## src/rtl/alu_pkg.sv

```systemverilog
// Shared definitions for the ALU operand stage: datapath widths, ALU
// function codes and the forwarding-source select encoding.
package alu_pkg;

    localparam int DATA_W = 32;
    localparam int REG_AW = 5;
    localparam int FUN_W  = 6;

    // ALU function codes driven on ALUFun.
    localparam logic [FUN_W-1:0] ALU_ADD = 6'b000000;
    localparam logic [FUN_W-1:0] ALU_SUB = 6'b000001;
    localparam logic [FUN_W-1:0] ALU_AND = 6'b011000;
    localparam logic [FUN_W-1:0] ALU_OR  = 6'b011110;
    localparam logic [FUN_W-1:0] ALU_XOR = 6'b010110;
    localparam logic [FUN_W-1:0] ALU_NOR = 6'b010001;
    localparam logic [FUN_W-1:0] ALU_A   = 6'b011010;
    localparam logic [FUN_W-1:0] ALU_SLL = 6'b100000;
    localparam logic [FUN_W-1:0] ALU_SRL = 6'b100001;
    localparam logic [FUN_W-1:0] ALU_SRA = 6'b100011;

    // Compare operations share the 11xxx1 pattern.
    function automatic logic is_compare_fun(input logic [FUN_W-1:0] fun);
        return (fun[5:4] == 2'b11) && fun[0];
    endfunction

    // Which pipeline stage supplies a source operand.
    typedef enum logic [1:0] {
        FWD_NONE  = 2'd0,
        FWD_EXMEM = 2'd1,
        FWD_MEMWB = 2'd2
    } fwd_sel_e;

endpackage

```

## src/rtl/alu_fwd_mux.sv

```systemverilog
// Forwarding mux for one source register: picks the youngest in-flight
// writer of that register, falling back to the latched register-file value.
module alu_fwd_mux #(
    parameter int DATA_W = 32,
    parameter int REG_AW = 5
) (
    input  logic [REG_AW-1:0] src_addr_i,
    input  logic [DATA_W-1:0] src_data_i,
    input  logic              exmem_regwrite_i,
    input  logic [REG_AW-1:0] exmem_rd_i,
    input  logic [DATA_W-1:0] exmem_result_i,
    input  logic              memwb_regwrite_i,
    input  logic [REG_AW-1:0] memwb_rd_i,
    input  logic [DATA_W-1:0] memwb_result_i,
    output logic [DATA_W-1:0] fwd_data_o
);
    import alu_pkg::*;

    fwd_sel_e sel;

    // Priority select: EX/MEM is younger than MEM/WB so it wins; r0 is never forwarded.
    always_comb begin
        // NOTE: every combinational output gets a default first so no path can infer a latch.
        sel = FWD_NONE;
        if (exmem_regwrite_i && (exmem_rd_i != '0) && (exmem_rd_i == src_addr_i)) begin
            sel = FWD_EXMEM;
        end else if (memwb_regwrite_i && (memwb_rd_i != '0) && (memwb_rd_i == src_addr_i)) begin
            sel = FWD_MEMWB;
        end
    end

    // Steer the selected source onto the output.
    always_comb begin
        fwd_data_o = src_data_i;
        case (sel)
            FWD_EXMEM: fwd_data_o = exmem_result_i;
            FWD_MEMWB: fwd_data_o = memwb_result_i;
            default:   fwd_data_o = src_data_i;
        endcase
    end

endmodule

```

## src/rtl/alu_operand_stage.sv

```systemverilog
// ID/EX pipeline register with EX-stage operand forwarding. Drives the ALU
// A/B/ALUFun inputs and flags load-use hazards for the hazard unit.
module alu_operand_stage #(
    parameter int DATA_W = 32,
    parameter int REG_AW = 5,
    parameter int FUN_W  = 6
) (
    input  logic              clk,
    input  logic              reset,
    input  logic              stall,
    input  logic              flush,
    input  logic              id_valid,
    input  logic [REG_AW-1:0] id_rs_addr,
    input  logic [REG_AW-1:0] id_rt_addr,
    input  logic [REG_AW-1:0] id_rd_dst,
    input  logic [DATA_W-1:0] id_rs_data,
    input  logic [DATA_W-1:0] id_rt_data,
    input  logic [DATA_W-1:0] id_imm,
    input  logic [4:0]        id_shamt,
    input  logic              id_ALUSrc1,
    input  logic              id_ALUSrc2,
    input  logic [FUN_W-1:0]  id_ALUFun,
    input  logic              id_RegWrite,
    input  logic              id_MemRead,
    input  logic              id_MemWrite,
    input  logic              exmem_RegWrite,
    input  logic [REG_AW-1:0] exmem_rd,
    input  logic [DATA_W-1:0] exmem_result,
    input  logic              memwb_RegWrite,
    input  logic [REG_AW-1:0] memwb_rd,
    input  logic [DATA_W-1:0] memwb_result,
    output logic [DATA_W-1:0] A,
    output logic [DATA_W-1:0] B,
    output logic [FUN_W-1:0]  ALUFun,
    output logic              ex_valid,
    output logic              ex_RegWrite,
    output logic              ex_MemRead,
    output logic              ex_MemWrite,
    output logic [REG_AW-1:0] ex_rd,
    output logic [DATA_W-1:0] ex_store_data,
    output logic              load_use_hazard
);

    typedef struct packed {
        logic              valid;
        logic              regwrite;
        logic              memread;
        logic              memwrite;
        logic              alusrc1;
        logic              alusrc2;
        logic [FUN_W-1:0]  alufun;
        logic [REG_AW-1:0] rs_addr;
        logic [REG_AW-1:0] rt_addr;
        logic [REG_AW-1:0] rd;
        logic [DATA_W-1:0] rs_data;
        logic [DATA_W-1:0] rt_data;
        logic [DATA_W-1:0] imm;
        logic [4:0]        shamt;
    } stage_t;

    stage_t            stage_q;
    stage_t            stage_d;
    logic [DATA_W-1:0] fwd_rs;
    logic [DATA_W-1:0] fwd_rt;

    alu_fwd_mux #(.DATA_W(DATA_W), .REG_AW(REG_AW)) u_fwd_rs (
        .src_addr_i       (stage_q.rs_addr),
        .src_data_i       (stage_q.rs_data),
        .exmem_regwrite_i (exmem_RegWrite),
        .exmem_rd_i       (exmem_rd),
        .exmem_result_i   (exmem_result),
        .memwb_regwrite_i (memwb_RegWrite),
        .memwb_rd_i       (memwb_rd),
        .memwb_result_i   (memwb_result),
        .fwd_data_o       (fwd_rs)
    );

    alu_fwd_mux #(.DATA_W(DATA_W), .REG_AW(REG_AW)) u_fwd_rt (
        .src_addr_i       (stage_q.rt_addr),
        .src_data_i       (stage_q.rt_data),
        .exmem_regwrite_i (exmem_RegWrite),
        .exmem_rd_i       (exmem_rd),
        .exmem_result_i   (exmem_result),
        .memwb_regwrite_i (memwb_RegWrite),
        .memwb_rd_i       (memwb_rd),
        .memwb_result_i   (memwb_result),
        .fwd_data_o       (fwd_rt)
    );

    // Next-state: flush loads a bubble, stall holds control but captures forwarded data, else load ID.
    always_comb begin
        stage_d = stage_q;
        if (flush) begin
            stage_d = '0;
        end else if (stall) begin
            // A value forwarded now must survive its producer retiring during the stall.
            stage_d.rs_data = fwd_rs;
            stage_d.rt_data = fwd_rt;
        end else begin
            stage_d.valid    = id_valid;
            stage_d.regwrite = id_RegWrite;
            stage_d.memread  = id_MemRead;
            stage_d.memwrite = id_MemWrite;
            stage_d.alusrc1  = id_ALUSrc1;
            stage_d.alusrc2  = id_ALUSrc2;
            stage_d.alufun   = id_ALUFun;
            stage_d.rs_addr  = id_rs_addr;
            stage_d.rt_addr  = id_rt_addr;
            stage_d.rd       = id_rd_dst;
            stage_d.rs_data  = id_rs_data;
            stage_d.rt_data  = id_rt_data;
            stage_d.imm      = id_imm;
            stage_d.shamt    = id_shamt;
        end
    end

    // Stage register with synchronous reset taking priority over everything.
    always_ff @(posedge clk) begin
        // NOTE: sequential state uses non-blocking assignment so all registers update together.
        if (reset) begin
            stage_q <= '0;
        end else begin
            stage_q <= stage_d;
        end
    end

    // Operand muxes toward the ALU; shamt is zero-extended, never sign-extended.
    always_comb begin
        A = stage_q.alusrc1 ? {{(DATA_W-5){1'b0}}, stage_q.shamt} : fwd_rs;
        B = stage_q.alusrc2 ? stage_q.imm : fwd_rt;
    end

    // Registered control out, plus the conservative load-use check against the ID operands.
    always_comb begin
        ALUFun          = stage_q.alufun;
        ex_valid        = stage_q.valid;
        ex_RegWrite     = stage_q.regwrite;
        ex_MemRead      = stage_q.memread;
        ex_MemWrite     = stage_q.memwrite;
        ex_rd           = stage_q.rd;
        ex_store_data   = fwd_rt;
        load_use_hazard = stage_q.valid && stage_q.memread && (stage_q.rd != '0) &&
                          ((stage_q.rd == id_rs_addr) || (stage_q.rd == id_rt_addr));
    end

endmodule

```

## config.mk

```make
export PLATFORM = ihp-sg13g2
export DESIGN_NAME = alu_operand_stage
export DESIGN_NICKNAME = d
export VERILOG_FILES = /design/src/rtl/alu_pkg.sv /design/src/rtl/alu_fwd_mux.sv /design/src/rtl/alu_operand_stage.sv
export SDC_FILE = /design/constraint.sdc
export NUM_CORES = 1
export LEC_CHECK = 0
export BUFFER_PORTS_ARGS = -buffer_cell sg13g2_buf_1
export CAP_MARGIN = 15
export CORE_MARGIN = 25
export CORE_UTILIZATION = 54
export DETAILED_ROUTE_END_ITERATION = 12
export HOLD_SLACK_MARGIN = 0.12
export PLACE_DENSITY = 0.83
export REMOVE_ABC_BUFFERS = 1
export SKIP_LAST_GASP = 1
export SLEW_MARGIN = 20
export SYNTH_ARGS = -nofsm -noshare
export SYNTH_HDL_FRONTEND = slang
export SYNTH_SLANG_ARGS = --single-unit
```

## constraint.sdc

```tcl
create_clock -name clk -period 1.75 [get_ports clk]
set_clock_uncertainty 0.1 [all_clocks]
set_input_delay 0.175 -clock clk [delete_from_list [all_inputs] [get_ports clk]]
set_output_delay 0.175 -clock clk [all_outputs]
set_load 0.03 [all_outputs]
```

==> results of run 1 <==
## metrics by stage
| stage | setup TNS, ns | worst slack, ns | instances | instance area [sq um] |
|---|---|---|---|---|
| 2_1_floorplan | -271.83 | -1.92 | 1193 | 16000 |
| 3_3_place_gp | -0.624 | -0.0440 | 1758 | 20700 |
| 3_5_place_dp | -2.90 | -0.0799 | 1758 | 20700 |
| 4_1_cts | -16.70 | -0.249 | 2118 | 28200 |
## kinds of logic after synthesis
group | after synthesis
and+or+nand+nor | 310
other | 1
buffers and inverters | 223
xor gates and xnor gates | 26
muxes | 2
DFF | 128
AOI/OAI and AO/OA | 508
## repair_timing
action                                 CTS
hold buffers                           199
setup endpoints to repair               96
setup buffers                          112
gates resized for setup                339
pin swaps                              133
endpoints found under the hold margin  128
## synthesized netlist by cell type (3+ instances only)
cell	number	share of area (%)
o21ai_1	155	8.5
a21oi_1	206	11
or2_1	5	0.28
nand2b_1	65	3.6
a21oi_2	20	1.8
inv_1	91	3.0
nor4_1	12	0.79
nand3_1	5	0.28
buf_4	10	0.88
xor2_1	16	1.4
nor2b_1	64	3.5
buf_16	3	0.83
a22oi_1	80	5.3
dfrbpq_1	128	38
and2_1	4	0.22
buf_8	11	1.6
xnor2_1	10	0.88
nand2_1	110	4.8
buf_2	30	1.7
a21o_1	8	0.62
and3_1	38	2.9
buf_1	78	3.4
a221oi_1	39	3.4
==> metrics.txt, run 1 <==
PortBufs 319; initial antenna violation count 0; # rows 45; Die Ht 225 um; clock sinks 128; Root Buffer buf_8; CTS buffer count 49; HPWL Detailed 43300 um; Fail Step 5_1_grt; num ports 320; routability-driven placement congestion ratio 0.599; First Error [ERROR DPL-0033] detailed placement checks failed during check placement.; simple-gate area share of the yosys netlist 17.0%; Yosys cell types 29; post-synthesis cell area 16500 sq um; H-tree Lvls 5; largest family of logic cells by synthesized area compound AO/OA/AOI/OAI gates; status aborted with a tool error; post-synthesis mux area share 0.220%; synthesis-stage register bit count 128; worst setup endpoint GRT B[13]; register area share after synthesis 38.1%; XOR/XNOR Fraction of Synth Area 2.29%; CTS max path bufs 3; Chip Width 225 um; largest net degree at the start of global routing 17; post-synthesis compound-gate area fraction 31.0%; Yosys warning count 1; Starting Density 55.7%; WEP type top-level output; synthesized area per cell 13.8 sq um; Syn Inst Count 1198; main flop type after synthesis dfrbpq_1
==> run 2: changes to the inputs <==
--- a/config.mk
+++ b/config.mk
@@ -8,10 +8,9 @@
 export BUFFER_PORTS_ARGS = -buffer_cell sg13g2_buf_1
 export CAP_MARGIN = 15
 export CORE_MARGIN = 25
-export CORE_UTILIZATION = 54
+export CORE_UTILIZATION = 40
 export DETAILED_ROUTE_END_ITERATION = 12
-export HOLD_SLACK_MARGIN = 0.12
-export PLACE_DENSITY = 0.83
+export PLACE_DENSITY_LB_ADDON = 0.15
 export REMOVE_ABC_BUFFERS = 1
 export SKIP_LAST_GASP = 1
 export SLEW_MARGIN = 20
==> metrics.txt, run 2 <==
Yosys cell types 29; Max FO, Critical Path 6; post-synthesis compound-gate area fraction 31.0%; share of the synthesized area in the top cell type 38.1%; main flop type after synthesis dfrbpq_1; Yosys warning count 1; critical path endpoint category output pin; fin crit share 117%; CP required 1.47 ns; clock sinks 128; count leader, synth a21oi_1; Final Max Tran Viols 0; Metal4 WL post-DR 3260 um; routed length on Metal2 29700 um; post-synthesis cell area 16500 sq um; max frequency 490 MHz; HPWL Detailed 44400 um; WL final 59400 um; largest family of logic cells by synthesized area compound AO/OA/AOI/OAI gates; failing checks max-fanout violations, negative setup slack; FF-to-FF setup slack -0.23 ns; ANT cells 0; core outline area 40500 sq um; Residual DRC 0; Metal3 routed WL 26500 um; global route overflow 0; setup ws final -0.289 ns; Starting Density 40.7%; # rows 53; Setup crit start kind flip-flop; ANT nets after route 0; # setup viols final 97; Chip Width 253 um; worst hold slack 0.0185 ns; R2R cell count 18; die area 64000 sq um; Final Hold Fails 0; drt pass-1 iters 5; via count 11600; num ports 320; max-fanout violation count 1; H-tree Lvls 5; arrival time at the worst endpoint 1.76 ns; commonest non-fill, non-tap cell in the layout buf_1; WHS Path Cells 4; Worst Path Class, Setup flip-flop to output pin; simple-gate area share of the yosys netlist 17.0%; Largest register FFs 113; synth-to-layout area growth 67.3%; WHS Endpoint stage_q[40]; largest net degree at the start of global routing 17; Worst Max-Slew Pin Slew 0.278 ns; synthesis-stage register bit count 128; post-synthesis mux area share 0.220%; Post-synth top cells 206 x a21oi_1, 155 x o21ai_1, 128 x dfrbpq_1; status complete, but fails checks; synth top area cells dfrbpq_1 38%, a21oi_1 11%, o21ai_1 8.5%, a22oi_1 5.3%, nand2_1 4.8%; Leak 1060 nW; worst reg2reg startpoint stage_q[115]; synthesized area per cell 13.8 sq um; XOR/XNOR Fraction of Synth Area 2.29%; PortBufs 319; Die Ht 253 um; share of post-route cells with drive strength above 1 19.6%; max_cap viols 0; Max VDD drop 0.00901 V; global-route wire length before repair 86100 um; initial antenna violation count 0; Hold Path Class input pin to flip-flop; register area share after synthesis 38.1%; pwr dens 344 nW/um^2; Tmin final 2.04 ns; Vias/cell 5.72; tapcells inserted 0; worst r2r dst stage_q[82]; total power 9.48 mW; TritonCTS clock tree built; drt wl/cell 29.2 um; Root Buffer buf_8; cell taking the most area after synthesis dfrbpq_1; Post-Place Cells 1750; CTS max path bufs 3; Most flops, register stage_q; Worst-Skew Late Latency 0.37 ns; most frequent cells in the layout 450 x buf_1, 155 x o21ai_1, 128 x tiehi; nets 2244; Iteration-0 DRC Markers 770; relative slew slack 88.9%; fin cells 2034; CTS buffer count 49; Syn Inst Count 1198; Clock transition at path regs 0.02 ns; Tot GR Track Use 11.7%; routability-driven placement congestion ratio 0.580; hold path start id_rt_data[3]; vias in the first global route 11700; unrepaired setup endpoints after global routing true
## run 2: timing repair
| action | in CTS | in global routing |
|---|---|---|
| gates resized for setup | 313 | 114 |
| pin swaps | 108 | 78 |
| hold buffers | 120 | 0 |
| setup buffers | 85 | 54 |
| setup endpoints to repair | 96 | 124 |
| endpoints found under the hold margin | 115 | 0 |
## run 2: worst max-delay path by stage
| stage | cells past startpoint | to | from | slack (ns) |
|---|---|---|---|---|
| after floorplan | 3 | stage_q[100] | reset | -1.92 |
| after detailed placement | 9 | B[26] | memwb_rd[1] | -0.09 |
| after global routing | 10 | B[11] | stage_q[108] | -0.41 |
| final | 9 | B[11] | stage_q[108] | -0.29 |
| after CTS | 10 | B[9] | stage_q[107] | -0.26 |
| after global placement | 9 | B[26] | memwb_rd[1] | -0.08 |
## run 2: final cells by class
class / count / area, sq um
Fill cell: 2007 / 12900
Tie cell: 128 / 929
Sequential cell: 128 / 6290
Clock buffer: 49 / 1500
Timing Repair Buffer: 792 / 9470
Multi-Input combinational cell: 846 / 8870
Inverter: 91 / 495
## run 2: cell families (layout without fill, tap and decap cells)
| kind of cell | count (synthesis) | count (layout) |
|---|---|---|
| compound gates | 508 | 508 |
| xor+xnor | 26 | 26 |
| buf+inv | 223 | 932 |
| flops | 128 | 128 |
| mux | 2 | 2 |
| other cells | 1 | 128 |
| simple gates | 310 | 310 |
## run 2: power by group
part | switching [mW] | internal (mW)
sequential | 0.0291 | 4.08
clock | 1.16 | 2.71
combinational | 0.769 | 0.737
## run 2: through the flow
stage	TNS, ns	cell area [sq um]	worst slack (ns)	utilization (%)
6_report	-18.77	27600	-0.289	68.1
5_1_grt	-30.07	27600	-0.409	68.1
4_1_cts	-20.47	26600	-0.260	65.8
3_5_place_dp	-1.95	20800	-0.0883	51.3
3_3_place_gp	-0.914	20800	-0.0801	51.3
2_1_floorplan	-271.83	16000	-1.92	-
## run 2: layer usage
layer	up-vias	track usage, %	share of wire [%]
Metal2	5324	27.9	50
Metal3	464	19.0	45
Metal4	4	0.718	5.5
Metal1	5837	-	-
Metal5	-	0	0.071
## run 2: worst max-delay path: stages (launching register included)
cell,delay (ns)
dfrbpq_2,0.19
xor2_1,0.13
nor4_2,0.18
buf_2,0.14
and2_2,0.13
buf_8,0.10
buf_8,0.07
a221oi_1,0.12
o21ai_1,0.17
buf_2,0.16
Power figures use the tool's default switching activity.
==> run 3: changes to the inputs <==
--- a/config.mk
+++ b/config.mk
@@ -12,7 +12,6 @@
 export DETAILED_ROUTE_END_ITERATION = 12
 export PLACE_DENSITY_LB_ADDON = 0.15
 export REMOVE_ABC_BUFFERS = 1
-export SKIP_LAST_GASP = 1
 export SLEW_MARGIN = 20
 export SYNTH_ARGS = -nofsm -noshare
 export SYNTH_HDL_FRONTEND = slang
==> metrics.txt, run 3 (same netlist as run 2, synthesis figures left out) <==
routed length on Metal2 30500 um; PortBufs 319; Worst Max-Slew Pin Slew 0.298 ns; dpl cell area 20800 sq um; worst reg2reg startpoint stage_q[115]; Worst-Skew Late Latency 0.37 ns; WHS Endpoint stage_q[40]; # setup viols final 97; Final Max Tran Viols 0; pwr dens 341 nW/um^2; max_cap viols 0; worst hold slack 0.0182 ns; Hold Path Class input pin to flip-flop; HPWL Detailed 44400 um; Most flops, register stage_q; Iteration-0 DRC Markers 827; vias in the first global route 11700; most frequent cells in the layout 445 x buf_1, 155 x o21ai_1, 142 x buf_8; WL final 60300 um; via count 11700; Worst Path Class, Setup flip-flop to output pin; drt wl/cell 29.6 um; Chip Width 253 um; largest net degree at the start of global routing 17; Die Ht 253 um; WHS Path Cells 4; Max VDD drop 0.00924 V; Post-Place Cells 1750; clock sinks 128; H-tree Lvls 5; R2R cell count 17; arrival time at the worst endpoint 1.74 ns; CTS buffer count 49; synth-to-layout area growth 69.5%; global-route wire length before repair 86700 um; total power 9.52 mW; FF-to-FF setup slack -0.19 ns; setup ws final -0.266 ns; status complete, but fails checks; commonest non-fill, non-tap cell in the layout buf_1; share of post-route cells with drive strength above 1 20.2%; max frequency 496 MHz; Tmin final 2.02 ns; relative slew slack 88.1%; Leak 1060 nW; global route overflow 0; ANT nets after route 0; ANT cells 0; Metal3 routed WL 26700 um; Setup crit start kind flip-flop; Tot GR Track Use 11.7%; setup TNS -19.05 ns; die area 64000 sq um; unrepaired setup endpoints after global routing true; critical path endpoint category output pin; core outline area 40500 sq um; worst r2r dst stage_q[82]; Largest register FFs 113; fin cells 2037; Vias/cell 5.73; Root Buffer buf_8; Starting Density 40.7%; max-fanout violation count 1; CP required 1.47 ns; Post-Route Utilization 69.0%; Clock transition at path regs 0.02 ns; routability-driven placement congestion ratio 0.580; fillers 1968; initial antenna violation count 0; Metal4 WL post-DR 3050 um; Design Area, Final 27900 sq um; nets 2247; hold path start id_rt_data[3]; Residual DRC 0; failing checks max-fanout violations, negative setup slack; # rows 53; drt pass-1 iters 5; TritonCTS clock tree built; tapcells inserted 0; fin crit share 115%; DP Worst Slack -0.0883 ns; num ports 320; Max FO, Critical Path 8; CTS max path bufs 3; Final Hold Fails 0
==> run 3: how the worst max path moves through the flow <==
stage | from | endpoint | slack [ns] | depth (start not counted)
global placement | memwb_rd[1] | B[26] | -0.08 | 9
floorplan | reset | stage_q[100] | -1.92 | 3
finish | stage_q[108] | B[16] | -0.27 | 10
global route | stage_q[106] | B[16] | -0.40 | 10
detailed placement | memwb_rd[1] | B[26] | -0.09 | 9
CTS | stage_q[107] | B[9] | -0.26 | 10
==> run 3: final cells by class <==
class | count | area (sq um) | area share [%]
tie cells | 128 | 929 | 3.33
inverters | 91 | 495 | 1.77
multi-input cells | 846 | 8900 | 31.9
repair buffers | 795 | 9810 | 35.1
flip-flops and latches | 128 | 6290 | 22.5
clock buffers | 49 | 1500 | 5.39
==> run 3: layer usage <==
metal | track usage, % | vias to the layer above | part of all wire [%]
Metal2 | 28.3 | 5385 | 51
Metal3 | 19.0 | 450 | 44
Metal4 | 0.665 | 2 | 5.1
Metal5 | 0 | - | 0.032
Metal1 | - | 5843 | -
==> run 3: power breakdown <==
group          internal, mW  switching (mW)
Clock                  2.71            1.16
Sequential             4.08          0.0295
Combinational         0.763           0.782
Total                  7.55            1.97
==> run 3: repair_timing <==
item,CTS,global route
endpoints found under the setup margin,96,122
hold buffers,120,0
pin swaps,121,83
resized for setup,347,115
setup buffers,85,58
hold endpoints to repair,115,0
==> run 3: critical path, stage by stage, from the launching register on <==
cell,delay (ns)
dfrbpq_2,0.19
xor2_1,0.13
nor4_2,0.18
buf_2,0.13
and2_2,0.13
buf_8,0.10
buf_16,0.07
a221oi_1,0.07
buf_2,0.11
o21ai_1,0.12
buf_2,0.15
==> run 4: changes to the inputs <==
--- a/config.mk
+++ b/config.mk
@@ -7,6 +7,8 @@
 export LEC_CHECK = 0
 export BUFFER_PORTS_ARGS = -buffer_cell sg13g2_buf_1
 export CAP_MARGIN = 15
+export CELL_PAD_IN_SITES_DETAIL_PLACEMENT = 0
+export CELL_PAD_IN_SITES_GLOBAL_PLACEMENT = 1
 export CORE_MARGIN = 25
 export CORE_UTILIZATION = 40
 export DETAILED_ROUTE_END_ITERATION = 12
==> metrics.txt, run 4 (same netlist as run 2, synthesis figures left out) <==
status complete, but fails checks; failing checks max-fanout violations, negative setup slack; CTS max path bufs 3; H-tree Lvls 5; critical path endpoint category output pin; Design Area, Final 27500 sq um; Max FO, Critical Path 6; Largest register FFs 113; GR peak layer Metal2; die area 64000 sq um; Max VDD drop 0.0114 V; WHS Endpoint stage_q[98]; TritonCTS clock tree built; worst reg2reg startpoint stage_q[109]; num ports 320; HPWL Detailed 44900 um; Setup crit start kind flip-flop; Final Hold Fails 0; Crit path top cell by count buf_2; Metal4 usage 0.126%; core outline area 40500 sq um; global-route wire length before repair 82900 um; Post-Place Cells 1766; fillers 2078; Worst Path Class, Setup flip-flop to output pin; WL final 58200 um; Hold Path Class input pin to flip-flop; max-fanout violation count 1; unrepaired setup endpoints after global routing true; # setup viols final 96; max frequency 494 MHz; tapcells inserted 0; WHS Path Cells 4; setup ws final -0.276 ns; Tmin final 2.03 ns; Final Max Tran Viols 0; largest net degree at the start of global routing 17; DP Worst Slack -0.139 ns; hold path start id_rs_data[29]; Most flops, register stage_q; Metal3 GRT Util 18.6%; max_cap viols 0; Worst Max-Slew Pin Slew 0.340 ns; synth-to-layout area growth 66.6%; fin cells 2021; CTS buffer count 49; CP Cell Sequence or2_1 -> a221oi_1 -> buf_2 -> buf_2 -> nand2_2 -> buf_8 -> a221oi_1 -> o21ai_1 -> buf_2; commonest non-fill, non-tap cell in the layout buf_1; Die Ht 253 um; Clock transition at path regs 0.02 ns; Residual DRC 0; arrival time at the worst endpoint 1.75 ns; Critical path buffers and inverters 4; Root Buffer buf_8; ANT nets after route 0; Vias/cell 5.62; global route overflow 0; Worst-Skew Late Latency 0.37 ns; initial antenna violation count 0; area of the multi-input gates 8760 sq um; dpl cell area 20900 sq um; FF-to-FF setup slack 0.10 ns; Critical path origin stage_q[106]; Tot GR Track Use 11.3%; routability-driven placement congestion ratio 0.582; fin crit share 116%; max incr delay on CP 0.20 ns; drt wl/cell 28.8 um; setup TNS -18.52 ns; pwr dens 344 nW/um^2; Leak 1060 nW; PortBufs 319; CP required 1.47 ns; ANT cells 0; worst r2r dst stage_q[59]; most frequent cells in the layout 402 x buf_1, 155 x o21ai_1, 142 x a21oi_1; nets 2231; Starting Density 40.7%; # rows 53; worst hold slack 0.0167 ns; sequential cell area 6290 sq um; Critical Path Slowest Stage Cell dfrbpq_2; cell family with most CP delay buffers and inverters; clock sinks 128; via count 11400; share of post-route cells with drive strength above 1 20.2%; Chip Width 253 um; vias in the first global route 11300; Iteration-0 DRC Markers 678; relative slew slack 86.5%; drt pass-1 iters 5; GR Util Metal2 27.2%; R2R cell count 10
-- run 4: cell count changes in the layout (fill, tap and decap cells not counted), moves of 2 or more --
cell           before  now
buf_1             445  402
dlygate4sd3_1     120  127
and2_2              2    4
nor4_2             10    8
nor4_1              4    6
a21oi_2           105   84
buf_2              71  103
buf_8             142  121
and2_1              2    0
buf_4              28   39
buf_16             38   36
a21oi_1           121  142
-- run 4: where the power goes --
group	internal (mW)	switching, mW	total [mW]
logic	0.730	0.754	1.48
registers	4.08	0.0296	4.11
clock network	2.71	1.14	3.85
-- run 4: timing repair --
action | 4_1_cts | 5_1_grt
hold endpoints to repair | 112 | 0
pin swaps | 57 | 92
hold buffers | 127 | 0
resized for setup | 228 | 190
setup endpoints to repair | 104 | 116
setup buffers | 40 | 51
-- run 4: how the worst max path moves through the flow --
stage	to	slack, ns	depth (start not counted)
floorplan	stage_q[100]	-1.92	3
global placement	ex_store_data[11]	-0.08	9
detailed placement	B[30]	-0.14	9
CTS	B[14]	-0.27	9
global route	B[9]	-0.39	10
finish	B[1]	-0.28	9
-- run 4: layout make-up --
cell class                 count  area share (%)
clock buffer                  49            5.48
inverter                      91            1.80
multi-input combinational    846            31.9
sequential                   128            22.9
tie                          128            3.38
timing repair buffer         779            34.5
-- run 4: through the flow --
step / utilization, % / power, mW
after floorplan: - / 4.65
after global placement: 51.6 / 5.18
after detailed placement: 51.6 / 5.19
after CTS: 63.7 / 9.32
after global routing: 67.8 / 9.75
final: 67.8 / 9.44
-- run 4: layer usage --
layer,wire length (um),part of all wire (%)
Metal5,0,0
Metal4,2310,4.0
Metal3,26100,45
Metal2,29800,51
-- run 4: worst reg2reg max path, delay by kind of cell (launching register included) --
family / cells / stage delay [ns]
simple gates: 2 / 0.27
flops: 1 / 0.20
buf+inv: 5 / 0.57
compound gates: 3 / 0.37
